File: config.mk
export PLATFORM = asap7
export DESIGN_NAME = aimc_ui_initiator
export DESIGN_NICKNAME = d
export VERILOG_FILES = /design/src/rtl/aimc_ui_initiator.sv
export SDC_FILE = /design/constraint.sdc
export NUM_CORES = 1
export LEC_CHECK = 0
export BUFFER_PORTS_ARGS = -buffer_cell BUFx2_ASAP7_75t_R
export CAP_MARGIN = 20
export CORE_ASPECT_RATIO = 1.2
export CORE_MARGIN = 3
export CORE_UTILIZATION = 60
export CORNER = TC
export CTS_CLUSTER_DIAMETER = 40
export CTS_CLUSTER_SIZE = 12
export DETAILED_ROUTE_END_ITERATION = 8
export HOLD_SLACK_MARGIN = 2.0
export PLACE_DENSITY = 0.83
export SLEW_MARGIN = 10
export SYNTH_ARGS = -nofsm -noshare
export SYNTH_HDL_FRONTEND = slang
export SYNTH_SLANG_ARGS = --single-unit
File: constraint.sdc
# times in ps, capacitances in fF
create_clock -name clk_div -period 750 [get_ports clk_div]
set_input_delay 75 -clock clk_div [delete_from_list [all_inputs] [get_ports clk_div]]
set_output_delay 75 -clock clk_div [all_outputs]
set_load 5 [all_outputs]
File: src/rtl/aimc_ui_initiator.sv
// aimc_ui_initiator: AIMC UI traffic initiator with read-data checking; optional AIMC_UI_INIT_ERR_INJ_EN adds err_inj
module aimc_ui_initiator #(
  parameter int ADDR_W      = 28,
  parameter int DATA_W      = 256,
  parameter int TAG_W       = 4,
  parameter int CNT_W       = 16,
  parameter int TIMEOUT_CYC = 4096
) (
  input  logic              clk_div,
  input  logic              rst_div,
`ifdef AIMC_UI_INIT_ERR_INJ_EN
  input  logic              err_inj,
`endif
  input  logic              start,
  input  logic [1:0]        mode,
  input  logic [CNT_W-1:0]  num_req,
  input  logic [ADDR_W-1:0] base_addr,
  input  logic [ADDR_W-1:0] stride,
  input  logic [31:0]       seed,
  output logic              ui_pkt_valid,
  output logic              ui_req_we,
  output logic [ADDR_W-1:0] ui_req_addr,
  output logic [DATA_W-1:0] ui_req_data,
  output logic [TAG_W-1:0]  ui_req_tag,
  input  logic              aimc_rdy,
  input  logic              aimc_pkt_valid,
  input  logic [TAG_W-1:0]  aimc_rsp_tag,
  input  logic [DATA_W-1:0] aimc_rsp_data,
  output logic              busy,
  output logic              done,
  output logic [CNT_W-1:0]  err_cnt,
  output logic              timeout,
  output logic [TAG_W:0]    outstanding
);
  localparam int LANES = DATA_W / 32;
  localparam int DEPTH = 2 ** TAG_W;
  localparam int TO_W  = $clog2(TIMEOUT_CYC + 1);

  typedef enum logic [2:0] {IDLE, WR, RD, DRAIN, DONE} state_t;

  state_t            state, state_nx;
  logic [1:0]        mode_q;
  logic [CNT_W-1:0]  num_q, cnt;
  logic [ADDR_W-1:0] stride_q, base_q, addr_q;
  logic [31:0]       seed_q;
  logic [TAG_W-1:0]  tag_q;
  logic [DEPTH-1:0]  tv;
  logic [ADDR_W-1:0] ta [DEPTH];
  logic [TO_W-1:0]   idle_cnt;
  logic              entered, started, inj_bit;
  logic              kick, acc, acc_rd, last, tag_hit, mismatch, err_ev, to_fire;

  function automatic logic [DATA_W-1:0] pat(input logic [ADDR_W-1:0] a, input logic [31:0] s);
    logic [DATA_W-1:0] r;
    r = '0;
    for (int i = 0; i < LANES; i++) r[i*32 +: 32] = 32'(a) ^ s ^ (32'(i) * 32'h9E3779B9);
    return r;
  endfunction

  // Valid is withheld on the first cycle of a phase; reads also wait for the next tag slot to be free.
  assign kick         = state == IDLE && start;
  assign ui_pkt_valid = !entered && (state == WR || (state == RD && !tv[tag_q]));
  assign ui_req_we    = state == WR;
  assign ui_req_addr  = addr_q;
  assign ui_req_data  = state == WR ? pat(addr_q, seed_q) ^ DATA_W'(inj_bit) : '0;
  assign ui_req_tag   = state == RD ? tag_q : '0;
  assign busy         = state != IDLE;
  assign done         = state == DONE;
  assign acc          = ui_pkt_valid && aimc_rdy;
  assign acc_rd       = acc && state == RD;
  assign last         = cnt == num_q - 1'b1;
  assign tag_hit      = aimc_pkt_valid && (state == RD || state == DRAIN || state == DONE) && tv[aimc_rsp_tag];
  assign mismatch     = aimc_rsp_data != pat(ta[aimc_rsp_tag], seed_q);
  assign err_ev       = aimc_pkt_valid && started && (!tag_hit || mismatch);
  assign to_fire      = state == DRAIN && !aimc_pkt_valid && idle_cnt == TO_W'(TIMEOUT_CYC - 1) && outstanding != '0;

  // Phase sequencing: write phase, read phase, drain, one-cycle done.
  always_comb begin
    state_nx = state;
    case (state)
      IDLE:    if (start) state_nx = num_req == '0 ? DONE : (mode == 2'd1 ? RD : WR);
      WR:      if (acc && last) state_nx = mode_q == 2'd2 ? RD : DONE;
      RD:      if (acc && last) state_nx = DRAIN;
      DRAIN:   if (outstanding == '0 || to_fire) state_nx = DONE;
      default: state_nx = IDLE;
    endcase
  end

  // State, latched run configuration, address/tag/request counters and drain idle timer.
  always_ff @(posedge clk_div or posedge rst_div) begin
    if (rst_div) begin
      state    <= IDLE;
      entered  <= 1'b0;
      started  <= 1'b0;
      mode_q   <= '0;
      num_q    <= '0;
      base_q   <= '0;
      stride_q <= '0;
      seed_q   <= '0;
      addr_q   <= '0;
      cnt      <= '0;
      tag_q    <= '0;
      idle_cnt <= '0;
    end else begin
      state    <= state_nx;
      entered  <= state_nx != state;
      idle_cnt <= (state == DRAIN && !aimc_pkt_valid) ? idle_cnt + 1'b1 : '0;
      if (kick) begin
        started  <= 1'b1;
        mode_q   <= mode;
        num_q    <= num_req;
        base_q   <= base_addr;
        stride_q <= stride;
        seed_q   <= seed;
        addr_q   <= base_addr;
        cnt      <= '0;
        tag_q    <= '0;
      end else if (state == WR && state_nx == RD) begin
        addr_q <= base_q;
        cnt    <= '0;
      end else if (acc) begin
        addr_q <= addr_q + stride_q;
        cnt    <= cnt + 1'b1;
        tag_q  <= acc_rd ? tag_q + 1'b1 : tag_q;
      end
    end
  end

  // Error counter (saturating) and sticky drain timeout, both cleared by an accepted start.
  always_ff @(posedge clk_div or posedge rst_div) begin
    if (rst_div) begin
      err_cnt <= '0;
      timeout <= 1'b0;
    end else if (kick) begin
      err_cnt <= '0;
      timeout <= 1'b0;
    end else begin
      err_cnt <= (err_ev && err_cnt != '1) ? err_cnt + 1'b1 : err_cnt;
      timeout <= timeout | to_fire;
    end
  end

  // Outstanding-read table: response clears its entry before an accept sets one.
  always_ff @(posedge clk_div or posedge rst_div) begin
    if (rst_div) begin
      tv          <= '0;
      outstanding <= '0;
    end else if (kick) begin
      tv          <= '0;
      outstanding <= '0;
    end else begin
      if (tag_hit) tv[aimc_rsp_tag] <= 1'b0;
      if (acc_rd) tv[tag_q] <= 1'b1;
      outstanding <= outstanding + {{TAG_W{1'b0}}, acc_rd} - {{TAG_W{1'b0}}, tag_hit};
    end
  end

  // Expected address per tag, captured when the read is accepted.
  always_ff @(posedge clk_div) begin
    if (acc_rd) ta[tag_q] <= addr_q;
  end

`ifdef AIMC_UI_INIT_ERR_INJ_EN
  logic inj_arm;
  // Injection arm: set by err_inj, consumed by the next accepted write.
  always_ff @(posedge clk_div or posedge rst_div) begin
    if (rst_div) inj_arm <= 1'b0;
    else if (acc && state == WR && inj_arm) inj_arm <= 1'b0;
    else if (err_inj) inj_arm <= 1'b1;
  end
  assign inj_bit = inj_arm;
`else
  assign inj_bit = 1'b0;
`endif
endmodule

==> flow_summary.json, run 1 <==
{
  "pwr-share-seq": 0.235,
  "drt_iter0_drc": 1893,
  "gp_congestion": 0.8576,
  "reg2reg_to": "ui_req_addr[12]$_DFFE_PP0P_",
  "grt.total_usage": 0.1802,
  "cts_tree": "built",
  "globalRouteOverflowTotal": 0,
  "yosys_most_used_dff": "DFFHQNx1",
  "cts_buffers": 60,
  "max_cap_viol_count": 0,
  "setup_slack_ps": 81.52,
  "clk_path_buf_depth": 3,
  "die-area_mm2": 0.001646,
  "irDropWorstVdd_v": 0.008071,
  "worstRegToRegCells": 14,
  "port_buffers": 684,
  "hold_path_end": "seed_q[25]$_DFFE_PP0P_",
  "r2r_setup_slack_ps": 82,
  "tightest_slew_ps": 261.3,
  "min_from": "seed[25]",
  "io_pins": 685,
  "final_cell_area_um2": 787.0,
  "max_slew_margin": 0.1835,
  "skew_ps": 15.69,
  "die_h_um": 43.85,
  "timing.rr.start": "tag_q[1]$_DFFE_PP0P_",
  "drive_above_1_share": 0.4053,
  "die_w_um": 37.54,
  "power_frac_comb": 0.614,
  "end_kind": "flip-flop",
  "min_path_cells": 3,
  "antenna_cells": 0,
  "final_common_cell": "BUFx2",
  "synth_seq_cells": 658,
  "drc": 0,
  "cp_data_required_time_ps": 833,
  "core_mm2": 0.001182,
  "sw_frac_of_total": 0.4617,
  "hold_viol_final": 0,
  "power.switching_mw": 2.965,
  "clockRootBuffer": "BUFx8",
  "criticalPathCategory": "reg2reg",
  "min_path_type": "in2reg",
  "dr.pass1.iters": 6,
  "cts.reportedPaths.clkPinSlew_ps": 14,
  "path_buf_inv": 2,
  "cts_setup_buffers": 0,
  "grt_pass1_wl_um": 35930,
  "start_kind": "flip-flop",
  "mostFrequentLayoutCells": "BUFx2 (851), NAND2x1 (792), OA21x2 (707)",
  "wl_m2_um": 7013,
  "status": "complete, no violations",
  "p_clk_frac": 0.151,
  "cp_slowest_cell": "DFFASRHQNx1",
  "wl_m4_um": 5287,
  "start_util": 0.6064,
  "cellLeakagePower_nw": 691.8,
  "pre_cts_slack_ps": 10.51,
  "critPathMostFrequentCell": "OA211x2",
  "fin_crit_sh": 0.8913,
  "synth_seq_area_share": 0.2935,
  "dp_hpwl_um": 20470,
  "vias": 64390,
  "num_rows": 139,
  "cp_max_fo": 22,
  "avgViaCountPerCell": 9.202,
  "fmax_mhz": 1496,
  "fin_tns_setup_ps": 0,
  "hold_ws_ps": 9.005,
  "post_dp_cell_area_um2": 755.6,
  "min_period_ps": 668.5,
  "crit_chain": "NAND2x1 -> OA211x2 -> AO21x1 -> AO221x1 -> AOI21x1 -> OA211x2 -> AND5x1 -> NAND2x1 -> BUFx3 -> AND3x1 -> INVx1 -> OA211x2 -> NOR2x1 -> AO221x1",
  "syn2layout_area_growth_pct": 9.854,
  "syn_area_um2": 716.4,
  "drt_wl_total_um": 26250,
  "wl_per_cell_um": 3.752,
  "p_int_mw": 3.456,
  "final_nets": 6996,
  "fillers": 5960,
  "ant_nets": 0,
  "p_per_area_mw_per_mm2": 8158,
  "finalSetupViolations": 0,
  "rsz0062_at_grt": "no",
  "ys_async_sr_fraction": 0.3191,
  "slew_viol_final": 0,
  "cts_resized": 0,
  "avgSynthCellArea_um2": 0.1196,
  "yosys.cell_types.count": 48,
  "syn_inst": 5988,
  "clk_latency_ps": 112,
  "slowest_delay_ps": 130,
  "cp.arrival_ps": 752,
  "grt_max_degree": 86,
  "yosys_warnings": 1,
  "grt_pass1_vias": 54240,
  "wl_m3_um": 11320,
  "path_delay_family": "simple AND/OR/NAND/NOR gates",
  "htreeDepth": 2,
  "clkSinkCount": 658
}
-- cell type report --
cell class                 instances  area, um^2  area share
timing repair buffer             978       76.40     0.09707
tie                              210       9.185     0.01167
clock inverter                     2      0.5249   0.0006669
sequential                       658       210.2      0.2671
clock buffer                      86       20.46     0.02599
multi-input combinational       4248       439.5      0.5584
inverter                         467       20.57     0.02614
tap                              348       10.15     0.01289
-- flip-flops by register name, summed over array words and instances, names as in the netlist, 16 cells and up --
register	flops
num_q	16
cnt	16
base_q	28
tv	16
err_cnt	16
ui_req_addr	28
ta	448
stride_q	28
seed_q	32
-- how the worst max path moves through the flow --
| stage | end | cells past startpoint | slack, ps | startpoint |
|---|---|---|---|---|
| 3_3_place_gp | err_cnt[0]$_DFFE_PP0P_ | 14 | 13 | aimc_rsp_tag[2] |
| 5_1_grt | ui_req_addr[12]$_DFFE_PP0P_ | 14 | 73 | num_q[1]$_DFFE_PP0P_ |
| 3_5_place_dp | err_cnt[0]$_DFFE_PP0P_ | 15 | 11 | aimc_rsp_tag[3] |
| 6_report | ui_req_addr[12]$_DFFE_PP0P_ | 14 | 82 | tag_q[1]$_DFFE_PP0P_ |
| 2_1_floorplan | base_q[0]$_DFFE_PP0P_ | 1 | 99 | rst_div |
| 4_1_cts | ui_req_addr[12]$_DFFE_PP0P_ | 14 | 97 | num_q[1]$_DFFE_PP0P_ |
-- synth_stat cells, types with 2 or more instances --
cell type    instances  area, um^2
OA31x2               4      0.8748
OAI22x1              6      0.8748
MAJx2               29       3.805
AO221x1             21       3.062
AO222x2              6       1.050
BUFx4f               7      0.8165
NAND2x1            792       69.28
AO22x1              16       2.100
NOR3x1              68       10.91
DFFASRHQNx1        210       79.61
XOR2x2              53       8.500
AOI21x1             87       10.15
AOI211x1            17       2.974
AND4x1             120       12.25
BUFx2              569       41.48
AO211x2              8       1.866
OA211x2            273       31.84
XNOR2x2            155       24.86
AOI221x1            13       2.654
AO32x1              24       2.799
OR4x1              106       10.82
OR2x2              149       13.03
INVx1              466       20.38
NOR2x1             129       11.28
AND5x1              81       9.448
DFFHQNx1           448       130.6
BUFx3               32       2.799
AO31x2               5       1.166
OR5x1               66       7.698
AO21x1             448       39.19
OA33x2               8       1.166
OA22x2              12       1.750
FAx1                 2      0.4082
NAND3x1             30       4.811
OR3x1              306       26.77
BUFx12f              2      0.5249
BUFx6f               4      0.5832
AND2x2             188       16.45
OA21x2             707       72.16
OA222x2              5      0.8748
AO33x2              20       2.916
AOI22x1             22       3.208
OAI21x1             88       10.26
AND3x1             182       15.92
-- tightest hold or removal path: cells and delay by family --
family                 cells  cell delay (ps)
buffers and inverters      1               15
AO/OA/AOI/OAI              1               18
AND/OR/NAND/NOR            1               25
-- metal layers --
layer / track usage / share of wire / vias up
M1: - / - / 21860
M2: 0.3574 / 0.27 / 33550
M3: 0.3348 / 0.43 / 7353
M4: 0.09895 / 0.20 / 1434
M5: 0.09987 / 0.095 / 153
M6: 0.001742 / 0.0052 / 35
M7: 0.0001684 / 0.00069 / -
-- kinds of logic after synthesis --
family / count (synthesis) / synth area share
fa+ha+maj: 31 / 0.005881
other cells: 1 / 0.00006105
simple gates: 2218 / 0.2914
compound gates: 1791 / 0.2696
xor+xnor: 208 / 0.04656
buf+inv: 1081 / 0.09302
flops: 658 / 0.2935
-- power groups by stage --
stage          combinational [mW]  sequential [mW]  clock [mW]
3_3_place_gp                 3.84             1.52           0
2_1_floorplan                3.24             1.42           0
4_1_cts                      3.89             1.50       0.963
3_5_place_dp                 3.86             1.53           0
5_1_grt                      4.02             1.51       0.997
6_report                     3.94             1.51       0.969
-- stage by stage --
stage	util	total power, mW	instances
2_1_floorplan	-	4.664	6197
3_3_place_gp	0.6395	5.358	6765
3_5_place_dp	0.6395	5.388	6765
4_1_cts	0.6659	6.351	6993
5_1_grt	0.6661	6.536	6997
6_report	0.6661	6.421	6997
-- repair_timing --
action                                  4_1_cts  5_1_grt
endpoints found under the hold margin       145        6
endpoints found under the setup margin        0        0
hold buffers                                140        4
No activity file was read; power rests on OpenSTA's default activity.
==> inputs of run 2 (changes only) <==
--- a/config.mk
+++ b/config.mk
@@ -7,15 +7,17 @@
 export LEC_CHECK = 0
 export BUFFER_PORTS_ARGS = -buffer_cell BUFx2_ASAP7_75t_R
 export CAP_MARGIN = 20
+export CELL_PAD_IN_SITES_DETAIL_PLACEMENT = 1
+export CELL_PAD_IN_SITES_GLOBAL_PLACEMENT = 2
 export CORE_ASPECT_RATIO = 1.2
 export CORE_MARGIN = 3
-export CORE_UTILIZATION = 60
+export CORE_UTILIZATION = 38
 export CORNER = TC
 export CTS_CLUSTER_DIAMETER = 40
 export CTS_CLUSTER_SIZE = 12
 export DETAILED_ROUTE_END_ITERATION = 8
 export HOLD_SLACK_MARGIN = 2.0
-export PLACE_DENSITY = 0.83
+export PLACE_DENSITY_LB_ADDON = 0.1
 export SLEW_MARGIN = 10
 export SYNTH_ARGS = -nofsm -noshare
 export SYNTH_HDL_FRONTEND = slang
==> run 2 against run 1 <==
The flow now finishes with violations (slew limit). Clock skew decreased by 1.6 ps. Setup slack worse by 4.3 ps. Combinational power grew 3%. Sequential cell count unchanged. Worst hold slack gained 6.0 ps. Critical path depth shrank 1. Critical endpoint unchanged. Largest cell class unchanged. Highest routed layer unchanged.
==> flow_summary.json, run 2 (synthesis results as in run 1) <==
{
  "power_frac_comb": 0.595,
  "cts_buffers": 60,
  "reg2reg_to": "ui_req_addr[12]$_DFFE_PP0P_",
  "sw_frac_of_total": 0.4472,
  "mostFrequentLayoutCells": "BUFx2 (800), NAND2x1 (792), OA21x2 (707)",
  "ant_nets": 0,
  "htreeDepth": 2,
  "antenna_cells": 0,
  "crit_start": "num_q[1]$_DFFE_PP0P_",
  "cellLeakagePower_nw": 711.2,
  "gp_congestion": 0.7251,
  "cp.arrival_ps": 744,
  "cts_tree": "built",
  "vias": 63480,
  "clockRootBuffer": "BUFx16f",
  "avgViaCountPerCell": 8.923,
  "drt_wl_total_um": 31170,
  "drive_above_1_share": 0.4079,
  "start_util": 0.3831,
  "ctsHoldBuffers": 94,
  "grt_pass1_wl_um": 41340,
  "clkSinkCount": 658,
  "cts_resized": 0,
  "violations": "slew limit",
  "final_nets": 7022,
  "die_h_um": 53.56,
  "drc": 0,
  "max_cap_viol_count": 0,
  "r2r_setup_slack_ps": 77,
  "core_mm2": 0.001870,
  "critPathCapture": "ui_req_addr[12]$_DFFE_PP0P_",
  "skew_ps": 14.05,
  "fin_util": 0.4282,
  "max_slew_margin": -0.1225,
  "gr-usage-m4": 0.05474,
  "gr-usage-m2": 0.3057,
  "fillers": 12250,
  "regMostFlops": "ta",
  "die-area_mm2": 0.002445,
  "clk_path_buf_depth": 3,
  "final_common_cell": "BUFx2",
  "min_path_type": "in2reg",
  "io_pins": 685,
  "dp_hpwl_um": 24740,
  "p_per_area_mw_per_mm2": 8493,
  "worstRegToRegCells": 13,
  "top_regs": "ta (448), seed_q (32)",
  "clk_latency_ps": 100,
  "port_buffers": 684,
  "grt_pass1_vias": 54200,
  "grt_max_degree": 106,
  "fin_crit_sh": 0.8970,
  "power.switching_mw": 3.042,
  "cp_data_required_time_ps": 821,
  "wl_per_cell_um": 4.381,
  "globalRouteOverflowTotal": 0,
  "p_clk_frac": 0.185,
  "syn2layout_area_growth_pct": 11.78,
  "dr.pass1.iters": 5,
  "drt_iter0_drc": 1315,
  "cts_setup_buffers": 0,
  "num_rows": 175,
  "pwr-share-seq": 0.219,
  "status": "finished, violations left",
  "rsz0062_at_grt": "no",
  "grt_most_used_layer": "M2",
  "hold_viol_final": 0,
  "grt.total_usage": 0.1448,
  "tightest_slew_ps": 359.2,
  "cp_max_fo": 12,
  "largest_reg_flops": 448,
  "fmax_mhz": 1486,
  "start_kind": "flip-flop",
  "end_kind": "flip-flop",
  "slew_viol_final": 14,
  "finalSetupViolations": 0,
  "cts.reportedPaths.clkPinSlew_ps": 14,
  "min_period_ps": 672.7,
  "p_int_mw": 3.759,
  "criticalPathCategory": "reg2reg",
  "groute.layer.m3.usage": 0.2897,
  "irDropWorstVdd_v": 0.004316,
  "fin_tns_setup_ps": 0,
  "timing.rr.start": "num_q[1]$_DFFE_PP0P_",
  "die_w_um": 45.64
}
==> run 2: cell count changes in the layout (fill, tap and decap cells not counted), sizes merged <==
cell / delta
BUF: +27
CKINVDC: +1
INV: -1
==> run 2: worst min path at each step <==
stage                                    from                     end  slack, ps  cells past startpoint
final                                seed[22]  seed_q[22]$_DFFE_PP0P_         15                      3
after global routing                 seed[22]  seed_q[22]$_DFFE_PP0P_          8                      3
after CTS                             seed[1]   seed_q[1]$_DFFE_PP0P_          2                      3
after detailed placement  started$_DFFE_PP0P_     started$_DFFE_PP0P_         55                      1
after global placement    started$_DFFE_PP0P_     started$_DFFE_PP0P_         55                      1
after floorplan           started$_DFFE_PP0P_     started$_DFFE_PP0P_         53                      1
==> run 2: per-stage QoR <==
stage / cell area (um^2) / worst slack, ps / instances / hold slack, ps / total power, mW
2_1_floorplan: 725.6 / 98.64 / 6197 / 53.01 / 4.664
3_3_place_gp: 764.6 / 16.39 / 6930 / 55.28 / 5.528
3_5_place_dp: 764.6 / 11.97 / 6930 / 55.22 / 5.539
4_1_cts: 800.4 / 86.38 / 7113 / 2.227 / 6.802
5_1_grt: 800.9 / 64.57 / 7114 / 7.911 / 6.981
6_report: 800.9 / 77.27 / 7114 / 14.98 / 6.802
==> run 2: critical path: stages (launching register included) <==
cell and delay [ps]:
DFFASRHQNx1 75, AND3x1 40, AND5x1 49, AND4x1 48, AND3x1 32, XNOR2x2 39, AND2x2 20, AND5x1 60
NAND2x1 94, INVx1 62, OR3x1 41, OA211x2 37, NOR2x1 11, AO221x1 23
==> run 2: layout make-up <==
type,count,area [um^2],area share
Clock inverter,2,0.9331,0.001165
Multi-Input combinational cell,4248,439.5,0.5488
Tie cell,210,9.185,0.01147
Clock buffer,87,28.04,0.03501
Inverter,467,20.59,0.02571
Timing Repair Buffer,1004,79.59,0.09938
Sequential cell,658,210.2,0.2625
Tap cell,438,12.77,0.01595
==> run 2: power by group through the flow <==
stage,Sequential (mW),Combinational (mW),Clock [mW]
global route,1.50,4.17,1.30
detailed placement,1.52,4.02,0
finish,1.49,4.05,1.26
global placement,1.52,4.01,0
floorplan,1.42,3.24,0
CTS,1.49,4.04,1.27
==> run 2: metal layers <==
layer / wire length, um / up-vias
M2: 11330 / 36550
M1: - / 21910
M4: 3368 / 816
M5: 1980 / 14
M6: 8 / 8
M3: 14430 / 4171
M7: 49 / -
==> inputs of run 3 (changes only) <==
--- a/config.mk
+++ b/config.mk
@@ -10,7 +10,6 @@
 export CELL_PAD_IN_SITES_DETAIL_PLACEMENT = 1
 export CELL_PAD_IN_SITES_GLOBAL_PLACEMENT = 2
 export CORE_ASPECT_RATIO = 1.2
-export CORE_MARGIN = 3
 export CORE_UTILIZATION = 38
 export CORNER = TC
 export CTS_CLUSTER_DIAMETER = 40
==> run 3 against run 2 <==
The flow now finishes without violations. Via count rose by 1.1%. Register-to-register slack improved by 6 ps. Sequential power barely moved. Setup slack improved by 0.70 ps. Clock power barely moved. Critical path type is now in2reg.
==> flow_summary.json, run 3 (synthesis results as in run 1) <==
{
  "sw_frac_of_total": 0.4470,
  "power.switching_mw": 3.034,
  "wl_m2_um": 11200,
  "clockRootBuffer": "BUFx16f",
  "grt.total_usage": 0.1685,
  "cp_max_fo": 27,
  "hold_viol_final": 0,
  "grt_pass1_vias": 54040,
  "vias": 64150,
  "max_cap_viol_count": 0,
  "syn2layout_area_growth_pct": 11.71,
  "max_slew_margin": 0.2329,
  "drc": 0,
  "top_regs": "ta (448), seed_q (32)",
  "finalSetupViolations": 0,
  "start_kind": "input pin",
  "num_rows": 175,
  "htreeDepth": 2,
  "clkSinkCount": 658,
  "core_mm2": 0.001870,
  "dp_hpwl_um": 23910,
  "drt_wl_total_um": 30350,
  "p_clk_frac": 0.186,
  "drt_iter0_drc": 1352,
  "mostFrequentLayoutCells": "NAND2x1 (792), BUFx2 (769), OA21x2 (707)",
  "cp_data_required_time_ps": 834,
  "io_pins": 685,
  "min_period_ps": 672.0,
  "power_frac_comb": 0.592,
  "fin_tns_setup_ps": 0,
  "globalRouteOverflowTotal": 0,
  "slowest_delay_ps": 72,
  "gp_congestion": 0.7238,
  "status": "complete, no violations",
  "min_path_type": "in2reg",
  "dr.pass1.iters": 5,
  "tightest_slew_ps": 245.5,
  "p_per_area_mw_per_mm2": 8481,
  "die_w_um": 41.64,
  "cp_slowest_cell": "OR5x1",
  "slew_viol_final": 0,
  "fin_crit_sh": 0.8960,
  "irDropWorstVdd_v": 0.003924,
  "wl_m3_um": 13890,
  "rsz0062_at_grt": "no",
  "antenna_cells": 0,
  "port_buffers": 684,
  "grt_max_degree": 109,
  "skew_ps": 18.96,
  "ant_nets": 0,
  "clk_path_buf_depth": 3,
  "wl_m4_um": 3192,
  "fmax_mhz": 1488,
  "cts_buffers": 60,
  "die_h_um": 49.56,
  "crit_chain": "BUFx8 -> BUFx6f -> BUFx6f -> NAND2x1 -> OA211x2 -> OR3x1 -> AO21x1 -> NAND3x1 -> NAND2x1 -> AO222x2 -> OR3x1 -> OR5x1 -> OR4x1 -> OR5x1 -> AO31x2 -> OA211x2",
  "end_kind": "flip-flop",
  "largest_reg_flops": 448,
  "avgViaCountPerCell": 9.051,
  "die-area_mm2": 0.002064,
  "clk_latency_ps": 107,
  "setup_slack_ps": 77.97,
  "cp.arrival_ps": 756,
  "hold_ws_ps": 16.79,
  "cellLeakagePower_nw": 713.0,
  "drive_above_1_share": 0.4056,
  "final_common_cell": "NAND2x1",
  "cts.reportedPaths.clkPinSlew_ps": 15,
  "regMostFlops": "ta",
  "cts_tree": "built",
  "start_util": 0.3831,
  "p_int_mw": 3.752,
  "path_buf_inv": 3,
  "grt_pass1_wl_um": 40470,
  "highest_layer": "M7",
  "wl_per_cell_um": 4.282,
  "pre_cts_slack_ps": 7.940,
  "final_nets": 6998,
  "pwr-share-seq": 0.222,
  "criticalPathCategory": "in2reg",
  "path_delay_family": "simple AND/OR/NAND/NOR gates"
}
## run 3: changes by cell type in the layout (fill, tap and decap cells not counted)
cell / change
BUFx2: -31
BUFx6f: +12
BUFx3: -10
BUFx10: +2
BUFx24: +1
## run 3: worst paths after layout
| check | from | endpoint | slack (ps) | cells after the start |
|---|---|---|---|---|
| max in group asynchronous | rst_div | seed_q[21]$_DFFE_PP0P_ | 541 | 4 |
| setup / recovery | aimc_rsp_tag[1] | err_cnt[9]$_DFFE_PP0P_ | 78 | 16 |
| setup reg to reg | tag_q[1]$_DFFE_PP0P_ | cnt[15]$_DFFE_PP0P_ | 83 | 14 |
| hold reg to reg | started$_DFFE_PP0P_ | started$_DFFE_PP0P_ | 56 | 1 |
| min in group asynchronous | rst_div | num_q[14]$_DFFE_PP0P_ | 26 | 3 |
| hold / removal | seed[5] | seed_q[5]$_DFFE_PP0P_ | 17 | 3 |
## run 3: power by group through the flow
| stage | clock network [mW] | logic (mW) | registers (mW) |
|---|---|---|---|
| after floorplan | 0 | 3.24 | 1.42 |
| after global placement | 0 | 3.97 | 1.53 |
| after detailed placement | 0 | 3.98 | 1.53 |
| after CTS | 1.27 | 4.00 | 1.51 |
| after global routing | 1.30 | 4.13 | 1.52 |
| final | 1.26 | 4.02 | 1.51 |
## run 3: cell type report
| type | count | area, um^2 |
|---|---|---|
| Fill cell | 12210 | 1070 |
| Tie cell | 210 | 9.185 |
| Tap cell | 438 | 12.77 |
| Clock buffer | 85 | 27.89 |
| Multi-Input combinational cell | 4248 | 439.5 |
| Clock inverter | 2 | 0.9331 |
| Sequential cell | 658 | 210.2 |
| Inverter | 467 | 20.59 |
| Timing Repair Buffer | 980 | 79.20 |
## run 3: timing repair
action	4_1_cts	5_1_grt
hold endpoints to repair	83	0
setup buffers	0	0
gates resized for setup	0	0
hold buffers	65	0
## run 3: stage by stage
stage	util	instances	instance area [um^2]	power, mW
after floorplan	-	6197	725.6	4.664
after global placement	0.4097	6935	766.3	5.498
after detailed placement	0.4097	6935	766.3	5.512
after CTS	0.4277	7087	799.9	6.770
after global routing	0.4279	7088	800.3	6.952
final	0.4279	7088	800.3	6.787
## run 3: per-layer routing
layer  up-vias  global-route usage
M5          35             0.06831
M1       21860                   -
M4         837             0.05487
M7           -            0.002064
M2       36890              0.3728
M3        4511              0.3300
M6          14          0.00002958
## run 3: worst min-delay path, stage by stage
cell    delay (ps)
BUFx2           15
OR2x2           22
OA21x2          16
